`config.mk`:
```
export PLATFORM = asap7
export DESIGN_NAME = sync_fifo_flagged
export DESIGN_NICKNAME = d
export VERILOG_FILES = /design/src/rtl/sync_fifo_flagged.sv
export SDC_FILE = /design/constraint.sdc
export NUM_CORES = 1
export LEC_CHECK = 0
export ABC_AREA = 1
export BUFFER_PORTS_ARGS = -buffer_cell BUFx3_ASAP7_75t_R
export CAP_MARGIN = 20
export CELL_PAD_IN_SITES_DETAIL_PLACEMENT = 1
export CELL_PAD_IN_SITES_GLOBAL_PLACEMENT = 1
export CORE_MARGIN = 1.2
export CORE_UTILIZATION = 44
export CORNER = BC
export CTS_CLUSTER_DIAMETER = 15
export CTS_CLUSTER_SIZE = 30
export DETAILED_ROUTE_END_ITERATION = 8
export MAX_ROUTING_LAYER = M5
export PLACE_DENSITY = 0.87
export SLEW_MARGIN = 5
export SYNTH_ARGS = -nofsm -noshare
export SYNTH_HDL_FRONTEND = slang
export SYNTH_SLANG_ARGS = --single-unit
```
`constraint.sdc`:
```
# times in ps, capacitances in fF
create_clock -name CLK -period 523 [get_ports CLK]
set_input_delay 104.6 -clock CLK [delete_from_list [all_inputs] [get_ports CLK]]
set_output_delay 104.6 -clock CLK [all_outputs]
set_load 5 [all_outputs]
```
`src/rtl/sync_fifo_flagged.sv`:
```
// Single-clock FIFO with arbitrary depth, fill level, programmable almost-full/empty
// thresholds, overflow/underflow pulses and a selectable first-word-fall-through read port.
module sync_fifo_flagged #(
   parameter int DATA_WIDTH = 8,
   parameter int DEPTH      = 8,
   parameter int AF_THRESH  = 6,
   parameter int AE_THRESH  = 2,
   parameter int FWFT       = 0,
   localparam int CW        = $clog2(DEPTH + 1)
) (
   input  logic                  CLK,
   input  logic                  RST,
   input  logic                  W_INC,
   input  logic [DATA_WIDTH-1:0] WR_DATA,
   input  logic                  R_INC,
   output logic [DATA_WIDTH-1:0] RD_DATA,
   output logic                  RD_VALID,
   output logic                  FULL,
   output logic                  EMPTY,
   output logic                  ALMOST_FULL,
   output logic                  ALMOST_EMPTY,
   output logic [CW-1:0]         FILL_LEVEL,
   output logic                  OVERFLOW,
   output logic                  UNDERFLOW
);

   localparam int              PW       = $clog2(DEPTH);
   localparam logic [PW-1:0]   LAST_PTR = PW'(DEPTH - 1);
   localparam logic [CW-1:0]   DEPTH_C  = CW'(DEPTH);
   localparam logic [CW-1:0]   AF_C     = CW'(AF_THRESH);
   localparam logic [CW-1:0]   AE_C     = CW'(AE_THRESH);

   logic [DATA_WIDTH-1:0] mem_q [DEPTH];

   logic [PW-1:0]         wr_ptr_q, wr_ptr_d;
   logic [PW-1:0]         rd_ptr_q, rd_ptr_d;
   logic [CW-1:0]         count_q, count_d;
   logic [DATA_WIDTH-1:0] rd_data_q, rd_data_d;
   logic                  rd_valid_q, rd_valid_d;
   logic                  overflow_q, overflow_d;
   logic                  underflow_q, underflow_d;

   logic full, empty, wr_acc, rd_acc;

   assign full  = (count_q == DEPTH_C);
   assign empty = (count_q == '0);

   // NOTE: every always_comb output gets a default first so no path can infer a latch.
   always_comb begin
      wr_acc      = W_INC & ~full;
      rd_acc      = R_INC & ~empty;
      wr_ptr_d    = wr_ptr_q;
      rd_ptr_d    = rd_ptr_q;
      rd_data_d   = rd_data_q;
      rd_valid_d  = 1'b0;
      overflow_d  = W_INC & full;
      underflow_d = R_INC & empty;
      count_d     = count_q + CW'(wr_acc) - CW'(rd_acc);

      // Pointers wrap explicitly because DEPTH need not be a power of two.
      if (wr_acc) begin
         wr_ptr_d = (wr_ptr_q == LAST_PTR) ? '0 : wr_ptr_q + PW'(1);
      end
      if (rd_acc) begin
         rd_ptr_d   = (rd_ptr_q == LAST_PTR) ? '0 : rd_ptr_q + PW'(1);
         rd_data_d  = mem_q[rd_ptr_q];
         rd_valid_d = (FWFT == 0);
      end
   end

   // NOTE: sequential state uses non-blocking assignments so every flop samples pre-edge values.
   always_ff @(posedge CLK or posedge RST) begin
      if (RST) begin
         wr_ptr_q    <= '0;
         rd_ptr_q    <= '0;
         count_q     <= '0;
         rd_data_q   <= '0;
         rd_valid_q  <= 1'b0;
         overflow_q  <= 1'b0;
         underflow_q <= 1'b0;
      end else begin
         wr_ptr_q    <= wr_ptr_d;
         rd_ptr_q    <= rd_ptr_d;
         count_q     <= count_d;
         rd_data_q   <= rd_data_d;
         rd_valid_q  <= rd_valid_d;
         overflow_q  <= overflow_d;
         underflow_q <= underflow_d;
      end
   end

   // NOTE: the storage array is deliberately not reset; count and pointers define what is valid.
   always_ff @(posedge CLK) begin
      if (wr_acc) begin
         mem_q[wr_ptr_q] <= WR_DATA;
      end
   end

   assign FILL_LEVEL   = count_q;
   assign FULL         = full;
   assign EMPTY        = empty;
   assign ALMOST_FULL  = (count_q >= AF_C);
   assign ALMOST_EMPTY = (count_q <= AE_C);
   assign OVERFLOW     = overflow_q;
   assign UNDERFLOW    = underflow_q;

   // In fall-through mode the head entry is presented directly from the array.
   assign RD_DATA  = (FWFT != 0) ? (empty ? '0 : mem_q[rd_ptr_q]) : rd_data_q;
   assign RD_VALID = (FWFT != 0) ? ~empty : rd_valid_q;

endmodule

```
==> metrics.md, run 1 <==
| Metric | Value |
|---|---|
| Status | `finished, final reports clean` |
| WL/cell | `2.05 um` |
| # Max-Cap Violations | `0` |
| Synth Register Bits | `85` |
| Die X-Extent | `14.3 um` |
| Later-pin clock latency in the skew report | `48 ps` |
| Final Max Slew Viols | `0` |
| Die area | `206 um^2` |
| Clock sink count | `85` |
| Leading area contributor after synthesis | `DFFHQNx1` |
| Global-route wire length before repair | `1990 um` |
| Die H | `14.3 um` |
| Setup violators final | `0` |
| # nets final | `526` |
| Drt drc | `0` |
| Largest net degree at the start of global routing | `35` |
| WL M3 | `600 um` |
| Adder-cell share of the synthesized area | `0.326%` |
| Post-CTS Setup Repair Bufs | `0` |
| # fillers | `916` |
| CP Capture Type | `flop` |
| Vias/cell | `6.65` |
| Hold Buf Count CTS | `0` |
| Seq/Total Area, Yosys | `42.5%` |
| Initial core utilization | `45.5%` |
| Crit Path Max Fanout | `21` |
| Slowest library cell on the worst path | `DFFASRHQNx1` |
| Top cell type's share of synthesized area | `29.8%` |
| CP Cell Sequence | `NAND2x1, OAI21x1, NOR2x1, INVx1, NAND2x1, NAND2x1, FAx1, XNOR2x2` |
| Worst-margin pin slew | `176 ps` |
| Total track usage | `9.85%` |
| CP Launch Type | `flop` |
| GPL Wtd Cong | `0.604` |
| Clock-pin slew on the worst setup and hold paths | `19 ps` |
| Via count | `4019` |
| Post-synthesis compound-gate area fraction | `26.7%` |
| RSZ-0062 raised after global routing | `false` |
| Area of the core | `138 um^2` |
| Xor and xnor area share after synthesis | `2.56%` |
| Share of cells above drive strength 1 | `27.6%` |
| RR Startpoint | `FILL_LEVEL[2]` |
| Io pins | `31` |
| Setup_tns | `0 ps` |
| Max IR drop VDD | `4760 uV` |
| Critical path's most frequent cell | `NAND2x1` |
| Overflow after GRT | `0` |
| Crit path kind | `flop to flop` |
| Avg Inst Size Synth | `0.130 um^2` |
| Max Freq | `3400 MHz` |
| Levels on crit path | `8` |
| Mapped Area | `62.7 um^2` |
| Buf+Inv Stages, Crit Path | `1` |
| CTS buffer count | `9` |
| Final Skew | `2.70 ps` |
| Starting DRT DRC Count | `36` |
| Arr. time, crit path | `330 ps` |
| Lkg Pwr | `36.3 nW` |
| Relative slew margins | `45.0%` |
| Synth top area cells | `DFFHQNx1 (30%), DFFASRHQNx1 (13%), OA21x2 (9.1%)` |
| # rows | `43` |
| HP Start | `mem_q[6][6]` |
| Post_cts resized | `0` |
| Antenna viol nets, final | `0` |
| Hold Path Class | `flop to flop` |
| Path depth of the worst reg2reg path | `8` |
| H-Tree Depth | `3` |
| Worst setup path start | `FILL_LEVEL[2]` |
| HPWL after DPL | `861 um` |
| IO buf count | `30` |
| M4 routed WL | `88 um` |
| Simple-Gate Fraction of Synth Area | `20.0%` |
| Top cell family by delay on the critical path | `simple AND/OR/NAND/NOR gates` |
| Clk root buf | `BUFx4` |
| Final hold vios | `0` |
| Via count of the first global-routing pass | `3917` |
| Syn. warnings | `1` |
| Area Growth Syn to Fin | `8.49%` |
| Drt pass-1 iters | `4` |
| Tcrit/Tclk final | `56.2%` |
| DRT M2 WL | `529 um` |
| Number of diodes | `0` |
| CTS tree | `done` |
| Max Root-Sink Buffers | `2` |
| PwrDens | `21300 mW/mm^2` |
| Distinct cells, synth | `24` |
| Total Power | `1.45 mW` |
| Crit path time final | `294 ps` |
| Req. time, crit path | `559 ps` |
| Largest family of logic cells by synthesized area | `compound AO/OA/AOI/OAI gates` |
| Total Wirelength | `1240 um` |
| Critical Path Max Stage Delay | `67 ps` |
| Worst Hold Depth | `3` |
| Post-Synthesis Cells | `481` |
power breakdown:
part           total [mW]  switching (mW)  internal, mW
logic               0.751           0.399         0.351
clock network       0.151          0.0849        0.0664
registers           0.544          0.0991         0.445
registers in the layout (all words and copies together), names as in the netlist:
name	cells
UNDERFLOW	1
wr_ptr_q	3
rd_ptr_q	3
FILL_LEVEL	4
RD_DATA	8
mem_q	64
RD_VALID	1
OVERFLOW	1
worst reg2reg max path, stage by stage (launching register included):
cell and delay [ps]:
DFFASRHQNx1 67, NAND2x1 22, OAI21x1 66, NOR2x1 46, INVx1 16, NAND2x1 12, NAND2x1 13, FAx1 18
XNOR2x2 24
final timing paths:
kind | slack [ps] | endpoint
setup / recovery | 229 | FILL_LEVEL[2]
hold / removal | 43 | mem_q[6][6]
setup reg to reg | 229 | FILL_LEVEL[2]
hold reg to reg | 43 | mem_q[6][6]
max in group asynchronous | 412 | wr_ptr_q[1]
min in group asynchronous | 88 | RD_DATA[3]
layer usage:
metal	track usage, %	vias up	part of all wire [%]
M7	-	-	0
M6	-	0	0
M5	2.12	0	1.7
M4	1.72	21	7.1
M3	15.1	169	48
M2	17.8	2258	43
M1	-	1571	-
per-stage QoR:
step                hold slack, ps  instances  utilization [%]  worst slack (ps)  cell area [um^2]
detailed placement            42.9        588             48.1               224              66.4
global placement              41.9        588             48.1               229              66.4
floorplan                     41.1        501                -               289              63.6
CTS                           43.5        604             49.3               225              68.0
global route                  44.6        604             49.3               214              68.0
finish                        43.2        604             49.3               229              68.0
synth_stat cells:
cell type / n
AO21x1: 65
DFFHQNx1: 64
NAND2x1: 56
OA21x2: 56
NOR2x1: 50
INVx1: 49
OAI21x1: 44
BUFx2: 23
DFFASRHQNx1: 21
NAND2x2: 12
AND2x2: 11
XOR2x2: 8
BUFx3: 6
AOI21x1: 2
BUFx6f: 2
INVx2: 2
NOR2x2: 2
XNOR2x2: 2
AND3x1: 1
FAx1: 1
INVx3: 1
INVx5: 1
NAND3x1: 1
TIEHIx1: 1
final cells by class:
type | count | area, um^2 | share of cell area [%]
clock buffers | 13 | 1.41 | 2.08
clock inverters | 3 | 0.219 | 0.322
inverters | 53 | 2.43 | 3.58
multi-input cells | 311 | 31.1 | 45.7
flip-flops and latches | 85 | 26.6 | 39.1
well taps | 86 | 2.51 | 3.69
tie cells | 21 | 0.919 | 1.35
repair buffers | 32 | 2.80 | 4.12
cells in the final DEF, fill, tap and decap left out, drive strengths merged:
master	n
NOR2	52
FA	1
BUF	45
AND3	1
INV	56
TIEHI	21
AOI21	2
NAND3	1
OAI21	44
AND2	11
XOR2	8
AO21	65
DFFASRHQN	21
XNOR2	2
OA21	56
NAND2	68
DFFHQN	64
cells by family after synthesis:
| kind of cell | count (synthesis) |
|---|---|
| other cells | 1 |
| compound gates | 167 |
| simple gates | 133 |
| xor+xnor | 10 |
| flops | 85 |
| buf+inv | 84 |
| fa+ha+maj | 1 |
(Power assumes the default switching activity.)
==> inputs of run 2 (changes only) <==
==> constraint.sdc (replaced) <==
# times in ps, capacitances in fF
create_clock -name CLK -period 280 [get_ports CLK]
set_input_delay 56 -clock CLK [delete_from_list [all_inputs] [get_ports CLK]]
set_output_delay 56 -clock CLK [all_outputs]
set_load 5 [all_outputs]
==> run 2 against run 1 <==
First-iteration DRC count grew 140%. Combinational power grew 93%. Clock skew grew 0.069 ps. Clock power grew 130%. Flip-flop and latch count is the same. Setup slack lost 180 ps. Via count shrank 0.20%. Critical path type is now flop to output pin. Largest cell class unchanged.
==> metrics.md, run 2 (same netlist as run 1, synthesis figures left out) <==
| Metric | Value |
|---|---|
| Post_cts resized | `0 (unchanged)` |
| Critical Path Max Stage Delay | `66 ps (about the same)` |
| Biggest register | `mem_q` |
| Via count of the first global-routing pass | `3928 (+0.28%)` |
| Max Freq | `4320 MHz` |
| Antenna viol nets, final | `0 (unchanged)` |
| Clk root buf | `BUFx4` |
| Fin cells | `608 (+0.66%)` |
| Setup WS pre-CTS | `51.9 ps (-172 ps)` |
| Setup violators final | `0 (unchanged)` |
| PwrDens | `40300 mW/mm^2 (+89%)` |
| Setup_tns | `0 ps (unchanged)` |
| Placed Cells | `592 (+0.68%)` |
| Clock sink count | `85 (unchanged)` |
| Tcrit/Tclk final | `82.6%` |
| CP Cell Sequence | `NAND2x1, NOR2x1, BUFx3` |
| Final hold vios | `0 (unchanged)` |
| Number of diodes | `0 (unchanged)` |
| Most frequent cells in the layout | `AO21x1 (65), DFFHQNx1 (64), NAND2x1 (56), OA21x2 (56), NOR2x1 (50)` |
| Die H | `14.3 um (unchanged)` |
| Overflow after GRT | `0 (unchanged)` |
| Core Util, Final | `50.0% (+0.69 points)` |
| Total Power | `2.78 mW (+92%)` |
| Global-route wire length before repair | `1990 um (+0.25%)` |
| Share of cells above drive strength 1 | `28.2% (+0.55 points)` |
| Initial core utilization | `45.5% (unchanged)` |
| Post-CTS Setup Repair Bufs | `0 (unchanged)` |
| Worst-margin pin slew | `135 ps (-41.5 ps)` |
| Crit Path Max Fanout | `6 (-71%)` |
| M2 Resource Use GR | `18.0% (+0.13 points)` |
| Area of the core | `138 um^2 (unchanged)` |
| # rows | `43 (unchanged)` |
| CP Launch Type | `flop` |
| Die X-Extent | `14.3 um (unchanged)` |
| RSZ-0062 raised after global routing | `false` |
| Hold Path Class | `primary input to flop` |
| Crit path kind | `flop to output pin` |
| CP Capture Type | `output pin` |
| Vias/cell | `6.60 (-0.86%)` |
| Largest net degree at the start of global routing | `35 (unchanged)` |
| Total Wirelength | `1220 um (-1.6%)` |
| Worst setup margin | `48.6 ps (-181 ps)` |
| Grt M3 use | `15.1% (about the same)` |
| WL/cell | `2.00 um (-2.3%)` |
| Final Max Slew Viols | `0 (unchanged)` |
| Max IR drop VDD | `10100 uV (+110%)` |
| GR peak layer | `M2` |
| CTS buffer count | `9 (unchanged)` |
| Final Skew | `2.77 ps (+0.0689 ps)` |
| Slowest library cell on the worst path | `DFFASRHQNx1` |
| IO buf count | `30 (unchanged)` |
| Later-pin clock latency in the skew report | `48 ps (about the same)` |
| Crit path time final | `231 ps` |
| # nets final | `530 (+0.76%)` |
| Starting DRT DRC Count | `87 (+140%)` |
| Area Growth Syn to Fin | `10.0%` |
| Io pins | `31 (unchanged)` |
| H-Tree Depth | `3 (unchanged)` |
| # Max-Cap Violations | `0 (unchanged)` |
| Via count | `4011 (-0.20%)` |
| Clock-pin slew on the worst setup and hold paths | `19 ps (about the same)` |
| Status | `finished, final reports clean` |
| Relative slew margins | `58.0% (+13 points)` |
| Arr. time, crit path | `175 ps (-155 ps)` |
| GPL Wtd Cong | `0.613 (+1.5%)` |
| Die area | `206 um^2 (unchanged)` |
| HPWL after DPL | `850 um (-1.2%)` |
| Max FFs per register | `64 (unchanged)` |
| M4 global-route usage | `1.65% (-0.076 points)` |
| Total track usage | `9.88% (+0.023 points)` |
| Lkg Pwr | `37.3 nW (+2.7%)` |
| CTS tree | `done` |
| Req. time, crit path | `224 ps (-335 ps)` |
| Max Root-Sink Buffers | `2 (unchanged)` |
| Drt pass-1 iters | `4 (unchanged)` |
| Commonest non-fill, non-tap cell in the layout | `AO21x1` |
| Hold Buf Count CTS | `0 (unchanged)` |
| Drt drc | `0 (unchanged)` |
[run 2: cell count changes in the layout (fill, tap and decap cells not counted)]
cell and change:
BUFx8 +1, BUFx3 +3, INVx3 -2, BUFx12 +3
BUFx4f -1, BUFx2 -1, BUFx6f +1
[run 2: final timing paths]
check,from,end,slack [ps],depth (start not counted)
hold / removal,R_INC,UNDERFLOW,18,2
setup reg to reg,FILL_LEVEL[2],FILL_LEVEL[2],51,9
hold reg to reg,mem_q[6][4],mem_q[6][4],43,3
min in group asynchronous,RST,RD_DATA[7],37,2
max in group asynchronous,RST,wr_ptr_q[0],220,2
setup / recovery,FILL_LEVEL[2],EMPTY,49,3
[run 2: area by class of cell]
| cell class | instances | area (um^2) |
|---|---|---|
| Fill cell | 953 | 69.0 |
| Sequential cell | 85 | 26.6 |
| Timing Repair Buffer | 36 | 3.21 |
| Inverter | 53 | 2.43 |
| Clock inverter | 1 | 0.0729 |
| Tap cell | 86 | 2.51 |
| Multi-Input combinational cell | 311 | 31.1 |
| Clock buffer | 15 | 2.10 |
| Tie cell | 21 | 0.919 |
[run 2: through the flow]
| stage | hold slack [ps] | area, um^2 |
|---|---|---|
| after floorplan | 41.1 | 63.6 |
| after global placement | 41.8 | 66.8 |
| after detailed placement | 42.8 | 66.8 |
| after CTS | 17.2 | 69.0 |
| after global routing | 16.0 | 69.0 |
| final | 18.3 | 69.0 |
[run 2: where the power goes]
group	internal (mW)	total (mW)	switching, mW	leakage (nW)
clock network	0.195	0.352	0.157	1.84
registers	0.831	0.980	0.149	11.8
logic	0.660	1.45	0.786	23.7
total	1.69	2.78	1.09	37.3
[run 2: metal layers]
metal / vias up / part of all wire, % / wire length (um)
M1: 1579 / - / -
M3: 127 / 48 / 586
M7: - / 0 / 0
M6: 0 / 0 / 0
M4: 20 / 6.2 / 75
M5: 0 / 1.7 / 21
M2: 2285 / 44 / 534
[run 2: critical path: cells and delay by family (launching register included)]
kind                   cells  cell delay, ps
AND/OR/NAND/NOR            2              41
flip-flops                 1              66
buffers and inverters      1              19
==> inputs of run 3 (changes only) <==
==> constraint.sdc (replaced) <==
# times in ps, capacitances in fF
create_clock -name CLK -period 241 [get_ports CLK]
set_input_delay 48.2 -clock CLK [delete_from_list [all_inputs] [get_ports CLK]]
set_output_delay 48.2 -clock CLK [all_outputs]
set_load 5 [all_outputs]
==> run 3 against run 2 <==
Critical path depth stayed put. Register-to-register slack worse by 32 ps. Sequential power is 16% higher. Routed wire length is 1.2% higher. Core utilization hardly changed. Critical endpoint unchanged. Largest cell class unchanged. Highest routed layer unchanged.
==> metrics.md, run 3 (same netlist as run 1, synthesis figures left out) <==
| Metric | Value |
|---|---|
| Top cell family by delay on the critical path | `flip-flops` |
| Worst setup margin | `10.9 ps (-37.7 ps)` |
| Initial core utilization | `45.5% (unchanged)` |
| HPWL after DPL | `880 um (+3.5%)` |
| Post_cts resized | `0 (unchanged)` |
| Internal power | `1.93 mW (+15%)` |
| Die area | `206 um^2 (unchanged)` |
| Area Growth Syn to Fin | `10.0% (about the same)` |
| Clock sink count | `85 (unchanged)` |
| Clk root buf | `BUFx4` |
| Switch share | `39.8% (+0.52 points)` |
| Worst Hold Depth | `2 (unchanged)` |
| Hold Buf Count CTS | `0 (unchanged)` |
| Crit path kind | `flop to output pin` |
| Die H | `14.3 um (unchanged)` |
| Arr. time, crit path | `182 ps (+7 ps)` |
| Overflow after GRT | `0 (unchanged)` |
| Finished Cell Area | `69.0 um^2 (about the same)` |
| Placed Cells | `593 (+0.17%)` |
| Worst-margin pin slew | `132 ps (-2.89 ps)` |
| Crit Path Max Fanout | `6 (unchanged)` |
| Hold slack | `9.19 ps (-9.09 ps)` |
| CP Launch Type | `flop` |
| Total Power | `3.21 mW (+16%)` |
| Slowest library cell on the worst path | `DFFASRHQNx1` |
| Buf+Inv Stages, Crit Path | `1 (unchanged)` |
| Fin cells | `609 (+0.16%)` |
| Req. time, crit path | `193 ps (-31 ps)` |
| Io pins | `31 (unchanged)` |
| GPL Wtd Cong | `0.591 (-3.6%)` |
| Setup WS pre-CTS | `22.9 ps (-28.9 ps)` |
| Path depth of the worst reg2reg path | `9 (unchanged)` |
| Max IR drop VDD | `10400 uV (+2.9%)` |
| Most frequent cells in the layout | `AO21x1 (65), DFFHQNx1 (64), NAND2x1 (56), OA21x2 (56), NOR2x1 (50)` |
| H-Tree Depth | `3 (unchanged)` |
| Largest net degree at the start of global routing | `35 (unchanged)` |
| Number of diodes | `0 (unchanged)` |
| Max Freq | `4350 MHz` |
| Status | `finished, final reports clean` |
| Via count | `4005 (-0.15%)` |
| Crit path capture | `EMPTY` |
| M4 routed WL | `93 um (+24%)` |
| Final hold vios | `0 (unchanged)` |
| Starting DRT DRC Count | `35 (-60%)` |
| CTS buffer count | `9 (unchanged)` |
| Flop pwr share | `35.4% (about the same)` |
| # Max-Cap Violations | `0 (unchanged)` |
| Clock-pin slew on the worst setup and hold paths | `20 ps (+2 ps)` |
| Relative slew margins | `58.9% (+0.90 points)` |
| # rows | `43 (unchanged)` |
| Post-CTS Setup Repair Bufs | `0 (unchanged)` |
| Levels on crit path | `3 (unchanged)` |
| PwrDens | `46600 mW/mm^2 (+16%)` |
| Die X-Extent | `14.3 um (unchanged)` |
| Hold Path Class | `primary input to flop` |
| DRT M2 WL | `510 um (-4.5%)` |
| Drt drc | `0 (unchanged)` |
| Max FFs per register | `64 (unchanged)` |
| Flop-to-flop setup slack | `19 ps (-32 ps)` |
| Combinational Power Share | `52.2% (+0.2 points)` |
| Total Wirelength | `1230 um (+1.2%)` |
| Final Skew | `3.48 ps (+0.706 ps)` |
| Tcrit/Tclk final | `95.5%` |
| Global-route wire length before repair | `1980 um (-0.90%)` |
| RSZ-0062 raised after global routing | `false` |
| Share of cells above drive strength 1 | `28.3% (+0.14 points)` |
| CTS tree | `done` |
| Final Max Slew Viols | `0 (unchanged)` |
| Lkg Pwr | `37.3 nW (+0.17%)` |
| Total track usage | `9.89% (about the same)` |
| Drt pass-1 iters | `4 (unchanged)` |
| Crit path time final | `230 ps` |
| Worst setup path start | `FILL_LEVEL[2]` |
| Max Root-Sink Buffers | `2 (unchanged)` |
| Clock Power Share | `12.4% (-0.3 points)` |
| Biggest register | `mem_q` |
| Area of the core | `138 um^2 (unchanged)` |
| Antenna viol nets, final | `0 (unchanged)` |
| IO buf count | `30 (unchanged)` |
| CP Cell Sequence | `NAND2x1, NOR2x1, BUFx3` |
| Setup_tns | `0 ps (unchanged)` |
| DP Area | `66.9 um^2 (+0.13%)` |
| Critical Path Max Stage Delay | `68 ps (about the same)` |
| RR Startpoint | `FILL_LEVEL[2]` |
| WL/cell | `2.02 um (+1.1%)` |
| CP Capture Type | `output pin` |
| Setup violators final | `0 (unchanged)` |
| WL M3 | `606 um (+3.4%)` |
| # nets final | `531 (+0.19%)` |
| Net switching power | `1.28 mW (+17%)` |
| Commonest non-fill, non-tap cell in the layout | `AO21x1` |
| Later-pin clock latency in the skew report | `49 ps (about the same)` |
| Vias/cell | `6.58 (-0.31%)` |
| FF-to-FF End | `FILL_LEVEL[2]` |
| Core Util, Final | `50.0% (about the same)` |
| Via count of the first global-routing pass | `3881 (-1.2%)` |
run 3: cell count changes in the layout (fill, tap and decap cells not counted), sizes merged:
cell	previous run	this run
BUF	51	50
INV	54	56
run 3: routing by layer:
| metal | track usage (%) | up-vias | part of all wire, % |
|---|---|---|---|
| M1 | - | 1581 | - |
| M2 | 17.3 | 2228 | 41 |
| M3 | 15.4 | 175 | 49 |
| M4 | 1.95 | 21 | 7.5 |
| M5 | 2.29 | 0 | 1.8 |
| M6 | - | 0 | 0 |
| M7 | - | - | 0 |
run 3: final cells by class:
cell class / count / area [um^2]
clock buffers: 13 / 1.84
clock inverters: 3 / 0.277
fillers: 923 / 68.9
inverters: 53 / 2.43
multi-input cells: 311 / 31.1
flip-flops and latches: 85 / 26.6
well taps: 86 / 2.51
tie cells: 21 / 0.919
repair buffers: 37 / 3.30
run 3: power groups by stage:
stage | sequential [mW] | clock, mW | combinational, mW
after floorplan | 1.13 | 0 | 1.49
after global placement | 1.16 | 0 | 1.66
after detailed placement | 1.16 | 0 | 1.68
after CTS | 1.14 | 0.401 | 1.69
after global routing | 1.16 | 0.416 | 1.76
final | 1.14 | 0.397 | 1.68
run 3: worst min path at each step:
| stage | start | end | slack (ps) |
|---|---|---|---|
| 2_1_floorplan | mem_q[6][0] | mem_q[6][0] | 41 |
| 3_3_place_gp | mem_q[6][6] | mem_q[6][6] | 42 |
| 3_5_place_dp | mem_q[6][6] | mem_q[6][6] | 43 |
| 4_1_cts | W_INC | OVERFLOW | 9 |
| 5_1_grt | W_INC | OVERFLOW | 7 |
| 6_report | W_INC | OVERFLOW | 9 |
